==> src/rtl/fpu_pkg.sv <==
// Shared opcode constants and FSM encoding for the FP issue controller.
package fpu_pkg;

    localparam logic [2:0] OP_ADD = 3'b000;
    localparam logic [2:0] OP_MUL = 3'b001;
    localparam logic [2:0] OP_DIV = 3'b010;
    localparam logic [2:0] OP_NEG = 3'b011;
    localparam logic [2:0] OP_MV  = 3'b100;

    typedef enum logic [1:0] {
        S_IDLE  = 2'd0,
        S_ISSUE = 2'd1,
        S_WAIT  = 2'd2,
        S_WB    = 2'd3
    } fsm_state_t;

    function automatic logic op_legal(input logic [2:0] op);
        return op <= OP_MV;
    endfunction

endpackage

==> src/rtl/fpu_issue_ctrl_if.sv <==
// Issue, FPU and writeback signals of the FP issue controller.
interface fpu_issue_ctrl_if;

    logic        instr_valid;
    logic [2:0]  instr_op;
    logic [31:0] rs1_val;
    logic [31:0] rs2_val;
    logic [4:0]  rd_addr;
    logic        stall;
    logic        fpu_start;
    logic [2:0]  fpu_op;
    logic [31:0] fpu_n1;
    logic [31:0] fpu_n2;
    logic        fpu_done;
    logic [31:0] fpu_result;
    logic        wb_en;
    logic [4:0]  wb_addr;
    logic [31:0] wb_data;
    logic        err_illegal;
    logic        err_timeout;
    logic        err_clr;

    modport master (
        output instr_valid, instr_op, rs1_val, rs2_val, rd_addr,
        output fpu_done, fpu_result, err_clr,
        input  stall, fpu_start, fpu_op, fpu_n1, fpu_n2,
        input  wb_en, wb_addr, wb_data, err_illegal, err_timeout
    );

    modport slave (
        input  instr_valid, instr_op, rs1_val, rs2_val, rd_addr,
        input  fpu_done, fpu_result, err_clr,
        output stall, fpu_start, fpu_op, fpu_n1, fpu_n2,
        output wb_en, wb_addr, wb_data, err_illegal, err_timeout
    );

endinterface

==> src/rtl/fpu_wdog.sv <==
// WAIT-state watchdog: counts stalled WAIT cycles, flags the one reaching TIMEOUT.
module fpu_wdog #(
    parameter int TIMEOUT = 255
) (
    input  logic clk,
    input  logic rst,
    input  logic enable,
    input  logic clear,
    output logic expired
);

    logic [15:0] cnt;
    logic [15:0] cnt_inc;

    assign cnt_inc = cnt + 16'd1;
    // expired marks the cycle whose increment would make the count TIMEOUT
    assign expired = enable && (cnt_inc == 16'(TIMEOUT));

    always_ff @(posedge clk or negedge rst) begin
        if (!rst) begin
            cnt <= '0;
        end else if (clear) begin
            cnt <= '0;
        end else if (enable) begin
            cnt <= cnt_inc;
        end
    end

endmodule

==> src/rtl/fpu_issue_ctrl.sv <==
// Issues one FP instruction at a time to the FPU and writes its result back.
module fpu_issue_ctrl
    import fpu_pkg::*;
#(
    parameter int TIMEOUT = 255
) (
    input logic             clk,
    input logic             rst,
    fpu_issue_ctrl_if.slave bus
);

    fsm_state_t state;
    fsm_state_t state_nx;
    logic       legal_req;
    logic       wd_en;
    logic       wd_clr;
    logic       expired;

    assign legal_req = bus.instr_valid && op_legal(bus.instr_op);
    assign wd_en     = (state == S_WAIT) && !bus.fpu_done;
    assign wd_clr    = (state == S_ISSUE);

    fpu_wdog #(.TIMEOUT(TIMEOUT)) u_wdog (
        .clk     (clk),
        .rst     (rst),
        .enable  (wd_en),
        .clear   (wd_clr),
        .expired (expired)
    );

    always_comb begin
        state_nx = state;
        unique case (state)
            S_IDLE:  if (legal_req) state_nx = S_ISSUE;
            S_ISSUE: state_nx = S_WAIT;
            S_WAIT: begin
                if (bus.fpu_done)  state_nx = S_WB;
                else if (expired)  state_nx = S_IDLE;
            end
            S_WB:    state_nx = S_IDLE;
            default: state_nx = S_IDLE;
        endcase
    end

    assign bus.stall = (state == S_ISSUE) || (state == S_WAIT) ||
                       ((state == S_IDLE) && legal_req);

    always_ff @(posedge clk or negedge rst) begin
        if (!rst) state <= S_IDLE;
        else      state <= state_nx;
    end

    always_ff @(posedge clk or negedge rst) begin
        if (!rst) begin
            bus.fpu_start   <= 1'b0;
            bus.wb_en       <= 1'b0;
            bus.err_illegal <= 1'b0;
            bus.err_timeout <= 1'b0;
            bus.fpu_op      <= '0;
            bus.fpu_n1      <= '0;
            bus.fpu_n2      <= '0;
            bus.wb_addr     <= '0;
            bus.wb_data     <= '0;
        end else begin
            bus.fpu_start   <= (state_nx == S_ISSUE);
            bus.wb_en       <= (state_nx == S_WB);
            bus.err_illegal <= (state == S_IDLE) && bus.instr_valid &&
                               !op_legal(bus.instr_op);
            if ((state == S_IDLE) && legal_req) begin
                bus.fpu_op  <= bus.instr_op;
                bus.fpu_n1  <= bus.rs1_val;
                bus.fpu_n2  <= bus.rs2_val;
                bus.wb_addr <= bus.rd_addr;
            end
            if ((state == S_WAIT) && bus.fpu_done) begin
                bus.wb_data <= bus.fpu_result;
            end
            // a timeout raised this cycle beats a concurrent clear
            if ((state == S_WAIT) && expired) begin
                bus.err_timeout <= 1'b1;
            end else if (bus.err_clr) begin
                bus.err_timeout <= 1'b0;
            end
        end
    end

endmodule

==> src/flat_wrapper.sv <==
// flat-port wrapper written by rule: the top's interface ports become plain ports
module fpu_issue_ctrl_flat import fpu_pkg::*;
#(
    parameter int TIMEOUT = 255
)
  (clk, rst, bus_instr_valid, bus_instr_op, bus_rs1_val, bus_rs2_val, bus_rd_addr, bus_fpu_done, bus_fpu_result, bus_err_clr, bus_stall, bus_fpu_start, bus_fpu_op, bus_fpu_n1, bus_fpu_n2, bus_wb_en, bus_wb_addr, bus_wb_data, bus_err_illegal, bus_err_timeout);
  fpu_issue_ctrl_if bus_i ();
  input logic clk;
  input logic rst;
  input wire logic [$bits(bus_i.instr_valid)-1:0] bus_instr_valid;
  input wire logic [$bits(bus_i.instr_op)-1:0] bus_instr_op;
  input wire logic [$bits(bus_i.rs1_val)-1:0] bus_rs1_val;
  input wire logic [$bits(bus_i.rs2_val)-1:0] bus_rs2_val;
  input wire logic [$bits(bus_i.rd_addr)-1:0] bus_rd_addr;
  input wire logic [$bits(bus_i.fpu_done)-1:0] bus_fpu_done;
  input wire logic [$bits(bus_i.fpu_result)-1:0] bus_fpu_result;
  input wire logic [$bits(bus_i.err_clr)-1:0] bus_err_clr;
  output wire logic [$bits(bus_i.stall)-1:0] bus_stall;
  output wire logic [$bits(bus_i.fpu_start)-1:0] bus_fpu_start;
  output wire logic [$bits(bus_i.fpu_op)-1:0] bus_fpu_op;
  output wire logic [$bits(bus_i.fpu_n1)-1:0] bus_fpu_n1;
  output wire logic [$bits(bus_i.fpu_n2)-1:0] bus_fpu_n2;
  output wire logic [$bits(bus_i.wb_en)-1:0] bus_wb_en;
  output wire logic [$bits(bus_i.wb_addr)-1:0] bus_wb_addr;
  output wire logic [$bits(bus_i.wb_data)-1:0] bus_wb_data;
  output wire logic [$bits(bus_i.err_illegal)-1:0] bus_err_illegal;
  output wire logic [$bits(bus_i.err_timeout)-1:0] bus_err_timeout;
  assign bus_i.instr_valid = bus_instr_valid;
  assign bus_i.instr_op = bus_instr_op;
  assign bus_i.rs1_val = bus_rs1_val;
  assign bus_i.rs2_val = bus_rs2_val;
  assign bus_i.rd_addr = bus_rd_addr;
  assign bus_i.fpu_done = bus_fpu_done;
  assign bus_i.fpu_result = bus_fpu_result;
  assign bus_i.err_clr = bus_err_clr;
  assign bus_stall = bus_i.stall;
  assign bus_fpu_start = bus_i.fpu_start;
  assign bus_fpu_op = bus_i.fpu_op;
  assign bus_fpu_n1 = bus_i.fpu_n1;
  assign bus_fpu_n2 = bus_i.fpu_n2;
  assign bus_wb_en = bus_i.wb_en;
  assign bus_wb_addr = bus_i.wb_addr;
  assign bus_wb_data = bus_i.wb_data;
  assign bus_err_illegal = bus_i.err_illegal;
  assign bus_err_timeout = bus_i.err_timeout;
  fpu_issue_ctrl #(.TIMEOUT(TIMEOUT)) u_core (.clk(clk), .rst(rst), .bus(bus_i));
endmodule
==> config.mk <==
export PLATFORM = asap7
export DESIGN_NAME = fpu_issue_ctrl_flat
export DESIGN_NICKNAME = d
export VERILOG_FILES = /design/src/rtl/fpu_pkg.sv /design/src/rtl/fpu_issue_ctrl_if.sv /design/src/rtl/fpu_wdog.sv /design/src/rtl/fpu_issue_ctrl.sv /design/src/flat_wrapper.sv
export SDC_FILE = /design/constraint.sdc
export NUM_CORES = 1
export LEC_CHECK = 0
export BUFFER_PORTS_ARGS = -buffer_cell BUFx4_ASAP7_75t_R
export CAP_MARGIN = 20
export CORE_ASPECT_RATIO = 0.6
export CORE_UTILIZATION = 50
export CORNER = WC
export CTS_CLUSTER_DIAMETER = 25
export DETAILED_ROUTE_END_ITERATION = 10
export GPL_TIMING_DRIVEN = 0
export PLACE_DENSITY = 0.87
export SYNTH_ARGS = -nofsm -noshare
export SYNTH_HDL_FRONTEND = slang
export SYNTH_SLANG_ARGS = --single-unit
==> constraint.sdc <==
# times in ps, capacitances in fF
create_clock -name clk -period 720 [get_ports clk]
set_clock_uncertainty 5 [all_clocks]
set_input_delay 36 -clock clk [delete_from_list [all_inputs] [get_ports clk]]
set_output_delay 36 -clock clk [all_outputs]
set_load 1 [all_outputs]
---- Yosys cells after proc, flatten, opt, wreduce, memory -nomap -nowiden ----
Cells that the tools add are included.
W data, S select, Z words.
word-level totals
  register bits after elaboration ......... 126
  input bits .............................. 109
  output and inout port bits .............. 109
  word-level logic and storage cells ...... 42
operators by class
  add/sub/neg operators ................... 1
  $lt $le $gt $ge ......................... 1
  eq/ne operators ......................... 6
  mux-type cells .......................... 8
  reductions and logical operators ........ 15
operators by type and width
  cell                     number
  $mux W16                 2
  $add A16 B1 Y16 const B  1
  $eq A16 B8 Y1 const B    1
  $logic_and A1 B1 Y1      8
  $pmux W2 S4              1
  $eq A2 B2 Y1 const B     3
  $mux W2                  3
  $eq A2 B1 Y1 const B     2
  $reduce_bool A2 Y1       2
  $le A3 B3 Y1 const B     1
  $logic_not A1 Y1         2
  $logic_not A2 Y1         1
  $logic_or A1 B1 Y1       2
  $mux W1                  2

---- Logic depth before layout (Yosys ltp) ----
Gate-level depths: netlist (run 1).
  word-level depth ........................ 7
  depth in mapped cells ................... 6
  depth with buffers taken out ............ 5

---- Modules after synthesis ----
A second synthesis (run 1) with hierarchy kept.
second synthesis, totals
  cell total of the unflattened synthesis .. 579
  area total of the unflattened synthesis .. 86.999 µm²
by module, submodules not included
  module          times used  cells an instance  area an instance (µm²)  sequential area each (µm²)
  fpu_issue_ctrl  1           484                72.856                  41.699
  fpu_wdog        1           95                 14.143                  6.065

---- Least setup slack after synthesis (run 1) ----
Ideal clock, no wire load.
  path type ............................... reg-to-reg
  from .................................... register u_core.u_wdog.cnt[4]
  to ...................................... register u_core.bus.err_timeout (netlist name)
  library setup time ...................... 37.4 ps
  data arrival time ....................... 402.1 ps
  data required time ...................... 677.6 ps
  path slack .............................. 275.5 ps
  stages on the path, launching flop included .. 6
  buffers on the path ..................... 0
  clock period less this slack ............ 444.5 ps
  path through ............................ DFFASRHQNx1 > OR4x1 > OR5x1 > OR4x1 > OR4x1 > OAI21x1
on the way
  cells in the longest elaborated chain, start to end .. 5
  elaborated cells on any way between the ends .. 6
  those cells by class .................... add/sub (1); eq/ne (1); mux (1); reduce/logical (3)
RTL lines
  what                                                  line                  source
  from (decl)                                           fpu_wdog.sv:12        logic [15:0] cnt;
  from (signal assigned)                                fpu_wdog.sv:25        cnt <= cnt_inc;
  $add A16 B1 Y16 *                                     fpu_wdog.sv:15        assign cnt_inc = cnt + 16'd1;
  $eq A16 B8 Y1 *                                       fpu_wdog.sv:17        assign expired = enable && (cnt_inc == 16'(TIMEOUT));
  $logic_and A1 B1 Y1 *                                 fpu_wdog.sv:17
  $logic_and A1 B1 Y1 *                                 fpu_issue_ctrl.sv:79  if ((state == S_WAIT) && expired) begin
  $mux W1 / $reduce_bool A2 Y1 (equally long branches)  n/a
Every way passes the cells marked *; elsewhere a longest branch is shown, timed or not.
A chain may end at the register's enable or synchronous reset.

---- Worst setup path after layout (run 1) ----
  from .................................... register u_core.state[1]
  to ...................................... output bus_stall
on the way
  cells in the longest elaborated chain, start to end .. 3
  elaborated cells on any way between the ends .. 6
  those cells by class .................... eq/ne (2); reduce/logical (4)
RTL lines
  what                                                              line                                        source
  from (decl)                                                       fpu_issue_ctrl.sv:12                        fsm_state_t state;
  from (signal assigned)                                            fpu_issue_ctrl.sv:50                        else state <= state_nx;
  $eq A2 B1 Y1 (tied with other cells)                              fpu_issue_ctrl.sv:45                        assign bus.stall = (state == S_ISSUE) || (state == S_WAIT) ||
  $logic_or A1 B1 Y1 / $logic_and A1 B1 Y1 (equally long branches)  fpu_issue_ctrl.sv:45, fpu_issue_ctrl.sv:46
  $logic_or A1 B1 Y1 *                                              fpu_issue_ctrl.sv:45
  to (decl)                                                         flat_wrapper.sv:18                          output wire logic [$bits(bus_i.stall)-1:0] bus_stall;
Marks and branches as above.

==> metrics.md, run 1 <==
| Metric | Value |
|---|---|
| Status | finished, final reports clean |
| Worst setup margin | 226 ps |
| Overflow after GRT | 0 |
| Max-Cap Viols | 0 |
| Ys flop type | DFFASRHQNx1 |
| Synth Warn # | 1 |
| Worst-path fanout max | 10 |
| Power per Cell Area | 5980 mW/mm² |
| Unique masters post-synth | 26 |
| Critical path type | reg2out |
| Clock tree buffer depth | 2 |
| Top routing layer used | M6 |
| Clock power share | 20.0% |
| Crit end category | primary output |
| RSZ-0062 raised after global routing | no |
| Die height | 12.0 µm |
| Placement-stage cell area | 113 µm² |
| Switching Share | 32.1% |
| CP Cell Sequence | AND3x1, BUFx2, AO21x1, BUFx4 |
| Endpoints failing hold | 0 |
| Synthesis-stage register bit count | 126 |
| Worst-skew pair later-pin latency | 123 ps |
| PortBufs | 217 |
| First-pass GRT wire length | 3.93 mm |
| Arrival time worst endpoint | 453 ps |
| Fin crit period | 494 ps |
| Fin util | 82.2% |
| Int Pwr | 0.536 mW |
| Async set-reset flop share out of synthesis | 100% |
| Area contributors post-synth | DFFASRHQNx1, AO21x1, AND3x1, INVx1, AND2x2 |
| Fin Hold WS | 5.28 ps |
| Register share of total power | 34.3% |
| Initial core utilization | 51.4% |
| Post-Syn Area per Cell | 0.142 µm² |
| Bufs and invs on worst path | 2 |
| Total track usage | 13.9% |
| Core Region | 161 µm² |
| Power consumption | 0.792 mW |
| FP Rows | 36 |
| Slowest Stage Delay on Critical Path | 122 ps |
| CTS H-tree depth | 4 |
| Vias | 7884 |
| Final antenna-violating net count | 0 |
| Chip width | 18.6 µm |
| Lkg Pwr | 1480 nW |
| Critical path required time | 679 ps |
| Syn-to-layout area delta | 59.9% |
| CTS sink cnt | 126 |
| VDD IR max | 0.00356 V |
| Die Footprint | 223 µm² |
| Total Routed Length | 2.53 mm |
| Finished layout cell area | 132 µm² |
| CTS root buf | BUFx4 |
| Sw power | 0.254 mW |
| Achievable frequency | 2020 MHz |
| Synthesized area | 82.8 µm² |
| Final setup vio count | 0 |
| Slew @ Worst Pin | 118 ps |
| CTS tree | built |
| 1st-pass router iterations | 4 |
| Routed WL per cell | 2.07 µm |
| DRC | 0 |
| Post-Route Setup TNS | 0 ps |
| # IOs | 218 |
| Sequential-to-total area share from yosys stat | 57.7% |
| GP Congestion | 0.575 |
| Synthesized instance count | 582 |
| Nets@finish | 1251 |
| Pre-CTS worst setup slack | 257 ps |
| Post-synth top area share | 57.7% |
| Max Slew Vio Count | 0 |
| Reg clk slew, reported paths | 22 ps |
| Post-synth top area cell | DFFASRHQNx1 |
| Slowest cell on crit path | DFFASRHQNx1 |
| Tcrit/Tclk final | 68.6% |
| Vias in the first global route | 7495 |
| CTS Hold Bufs | 187 |
| WL M3 | 1.21 mm |
| Largest net degree at the start of global routing | 49 |
| Crit start category | flip-flop |
| Vias/cell | 6.43 |
| M4 WL | 447 µm |
| CTS Buf Count | 17 |
| Logic gate share of total power | 45.6% |
| Rel. slew slack | 63.1% |
| List of most frequent post-synthesis cells | DFFASRHQNx1, INVx1, AO21x1 |
| N_diodes | 0 |
| Post-CTS setup buffers | 0 |
| Initial drt markers | 219 |
| M2 wire length | 771 µm |
| Worst min path class | in2reg |
| Share of cells above drive strength 1 | 46.7% |
| Non-filler cells, final | 1226 |
| Post-Place Cells | 998 |
| CP top delay family | flip-flops |
| Hpwl dp | 1.59 mm |
flip-flops by register name, summed over array words and instances (netlist names):
| register | flops |
|---|---|
| u_core.bus.fpu_n1 | 32 |
| u_core.bus.fpu_n2 | 32 |
| u_core.bus.wb_data | 32 |
| u_core.u_wdog.cnt | 16 |
| u_core.bus.wb_addr | 5 |
| u_core.bus.fpu_op | 3 |
| u_core.state | 2 |
| u_core.bus.err_illegal | 1 |
| u_core.bus.err_timeout | 1 |
| u_core.bus.fpu_start | 1 |
| u_core.bus.wb_en | 1 |
path summary, 6_finish.rpt:
path / end / slack [ps] / start / cells after the start
setup / recovery: bus_stall / 226 / u_core.state[1] / 4
hold / removal: u_core.bus.wb_data[4] / 5 / bus_fpu_result[4] / 4
setup reg to reg: u_core.bus.err_timeout / 249 / u_core.u_wdog.cnt[4] / 5
hold reg to reg: u_core.bus.fpu_op[2] / 84 / u_core.bus.fpu_op[2] / 1
max in group asynchronous: u_core.bus.err_illegal / 636 / rst / 5
min in group asynchronous: u_core.bus.wb_data[28] / 8 / rst / 5
cell type report:
class | instances | area, µm²
timing repair buffer | 416 | 37.4
tap | 72 | 2.10
tie | 126 | 5.51
buffer | 34 | 2.48
inverter | 127 | 5.58
clock inverter | 12 | 1.09
fill | 635 | 28.7
clock buffer | 19 | 3.62
multi-input combinational | 294 | 27.0
sequential | 126 | 47.8
layer usage:
layer	vias up	track usage [%]
M1	2845	-
M2	4050	31.3
M3	851	27.6
M4	136	6.33
M5	2	3.80
M6	0	0
M7	-	0
power by group through the flow:
stage | combinational, mW | clock [mW] | sequential, mW
2_1_floorplan | 0.181 | 0 | 0.270
5_1_grt | 0.377 | 0.165 | 0.275
3_5_place_dp | 0.337 | 0 | 0.274
6_report | 0.361 | 0.159 | 0.272
4_1_cts | 0.353 | 0.159 | 0.271
3_3_place_gp | 0.333 | 0 | 0.272
kinds of logic after synthesis:
family | after synthesis | share of synthesized area [%]
AOI/OAI and AO/OA | 136 | 15.1
other | 1 | 0.0528
buffers and inverters | 161 | 9.73
and+or+nand+nor | 153 | 16.5
DFF | 126 | 57.7
xor gates and xnor gates | 5 | 0.986
cells in the final DEF (no fill, tap or decap), types with 16 or more instances in the layout:
master and instances:
TIEHIx1 126, BUFx10 16, AO21x1 114, AND3x1 81, AND2x2 33, BUFx2 231, BUFx4 217, INVx1 126
DFFASRHQNx1 126
tightest hold or removal path: cells and delay by family:
kind,cells,cell delay (ps)
buffers and inverters,2,60
AND/OR/NAND/NOR,1,30
AO/OA/AOI/OAI,1,28
No activity file was read; power rests on OpenSTA's default activity.
==> run 2, diff against run 1 <==
==> constraint.sdc (replaced) <==
# times in ps, capacitances in fF
create_clock -name clk -period 480 [get_ports clk]
set_clock_uncertainty 5 [all_clocks]
set_input_delay 24 -clock clk [delete_from_list [all_inputs] [get_ports clk]]
set_output_delay 24 -clock clk [all_outputs]
set_load 1 [all_outputs]
==> run 2 against run 1 <==
First-iteration DRC count down 8.7%; critical path depth up 3; worst setup slack worse by 220 ps; power up 51%; sequential power up 50%; via count up 2.0%; largest cell class unchanged.
==> metrics.md, run 2 (synthesis results as in run 1) <==
| Metric | Value |
|---|---|
| Status | finished, final reports clean |
| Rel. slew slack | 64.1% (+0.99 points) |
| Critical path required time | 564 ps (-115 ps) |
| Endpoints failing hold | 0 (unchanged) |
| Post-Place Cells | 998 (unchanged) |
| Fin crit period | 472 ps |
| Post-Route Setup TNS | 0 ps (unchanged) |
| CTS Buf Count | 17 (unchanged) |
| Placement-stage cell area | 113 µm² (unchanged) |
| Critical path type | reg2reg |
| Arrival time worst endpoint | 556 ps (+103 ps) |
| RSZ-0062 raised after global routing | no |
| Sw power | 0.389 mW (+53%) |
| Tcrit/Tclk final | 98.4% |
| GP Congestion | 0.575 (unchanged) |
| Pre-CTS worst setup slack | 16.6 ps (-240 ps) |
| FP Rows | 36 (unchanged) |
| VDD IR max | 0.00521 V (+47%) |
| Worst min path class | in2async |
| Syn-to-layout area delta | 62.3% |
| 1st-pass router iterations | 4 (unchanged) |
| Int Pwr | 0.809 mW (+51%) |
| CTS H-tree depth | 4 (unchanged) |
| Lkg Pwr | 1510 nW (+1.8%) |
| PortBufs | 217 (unchanged) |
| N_diodes | 0 (unchanged) |
| Switching Share | 32.4% (+0.29 points) |
| Worst-skew pair later-pin latency | 124 ps (about the same) |
| Most frequent cells in the layout | BUFx2, BUFx4, INVx1, DFFASRHQNx1, TIEHIx1 |
| CTS root buf | BUFx4 |
| Largest registers | u_core.bus.fpu_n1 (32), u_core.bus.fpu_n2 (32), u_core.bus.wb_data (32) |
| Initial core utilization | 51.4% (unchanged) |
| Die height | 12.0 µm (unchanged) |
| Logic gate share of total power | 46.1% (+0.5 points) |
| Largest net degree at the start of global routing | 49 (unchanged) |
| Die Footprint | 223 µm² (unchanged) |
| Vias in the first global route | 7623 (+1.7%) |
| Vias | 8039 (+2.0%) |
| Total Routed Length | 2.66 mm (+5.1%) |
| CTS sink cnt | 126 (unchanged) |
| Routed WL per cell | 2.13 µm (+2.8%) |
| Multi-input gate area | 27.0 µm² (unchanged) |
| Fillcell total | 610 (-3.9%) |
| Clock tree buffer depth | 2 (unchanged) |
| Final setup vio count | 0 (unchanged) |
| First-pass GRT wire length | 3.96 mm (+0.79%) |
| Hpwl dp | 1.59 mm (unchanged) |
| Max-Cap Viols | 0 (unchanged) |
| Max Slew Vio Count | 0 (unchanged) |
| Crit end category | flip-flop |
| Reg clk slew, reported paths | 24 ps (+3 ps) |
| CTS tree | built |
| Chip width | 18.6 µm (unchanged) |
| Worst-path fanout max | 10 (unchanged) |
| Fin util | 83.4% (+1.2 points) |
| Vias/cell | 6.42 (-0.23%) |
| Worst setup margin | 7.60 ps (-218 ps) |
| Nets@finish | 1278 (+2.2%) |
| Share of cells above drive strength 1 | 47.9% (+1.2 points) |
| Initial drt markers | 200 (-8.7%) |
| Achievable frequency | 2120 MHz |
| Non-filler cells, final | 1253 (+2.2%) |
| Clock power share | 20.0% (about the same) |
| Final antenna-violating net count | 0 (unchanged) |
| Register share of total power | 34.0% (-0.3 points) |
| Power consumption | 1.20 mW (+51%) |
| Core Region | 161 µm² (unchanged) |
| Overflow after GRT | 0 (unchanged) |
| # IOs | 218 (unchanged) |
| Slew @ Worst Pin | 115 ps (-3.15 ps) |
| Total track usage | 14.1% (+0.11 points) |
| Register Area | 47.8 µm² (unchanged) |
| Commonest non-fill, non-tap cell in the layout | BUFx2 |
| DRC | 0 (unchanged) |
| Fin Hold WS | 1.09 ps (-4.19 ps) |
| Crit start category | flip-flop |
| Power per Cell Area | 8920 mW/mm² (+49%) |
| Finished layout cell area | 134 µm² (+1.5%) |
run 2: final timing paths:
| check | start | endpoint | slack (ps) | cells past startpoint |
|---|---|---|---|---|
| hold / removal | rst | u_core.u_wdog.cnt[12] | 1 | 5 |
| setup / recovery | u_core.state[0] | u_core.bus.wb_data[27] | 8 | 7 |
| max in group asynchronous | rst | u_core.bus.fpu_n2[7] | 397 | 6 |
| setup reg to reg | u_core.state[0] | u_core.bus.wb_data[27] | 8 | 7 |
| min in group clk | bus_err_clr | u_core.bus.err_timeout | 7 | 6 |
| hold reg to reg | u_core.bus.fpu_op[2] | u_core.bus.fpu_op[2] | 84 | 1 |
run 2: per-layer routing:
metal  vias up  share of wire [%]  global-route usage (%)  wire length (µm)
M1        2899                  -                       -                 -
M2        4111                 30                    31.8               798
M3         886                 49                    27.8              1310
M4         143                 17                    6.12               464
M5           0                3.6                    3.84                95
M6           0                  0                       0                 0
M7           -                  0                       0                 0
run 2: critical path, cell delays in order, from the launching register on:
cell	delay, ps
DFFASRHQNx1	108
BUFx2	46
INVx3	15
OR3x1	73
INVx1	51
BUFx2	65
AND2x2	43
AO21x1	27
run 2: area by class of cell:
class / count / area share [%]
tap: 72 / 1.56
buffer: 34 / 1.84
clock buffer: 19 / 2.69
tie: 126 / 4.10
clock inverter: 12 / 0.813
inverter: 127 / 4.15
timing repair buffer: 443 / 29.2
multi-input combinational: 294 / 20.1
sequential: 126 / 35.5
run 2: power by group through the flow:
stage	Combinational [mW]	Clock [mW]	Sequential [mW]
final	0.553	0.239	0.407
after CTS	0.531	0.238	0.406
after global placement	0.499	0	0.408
after floorplan	0.271	0	0.405
after detailed placement	0.505	0	0.410
after global routing	0.575	0.248	0.412
run 2: repair_timing:
item,4_1_cts,5_1_grt
hold buffers,207,13
setup endpoints to repair,0,2
endpoints found under the hold margin,185,7
setup buffers,0,4
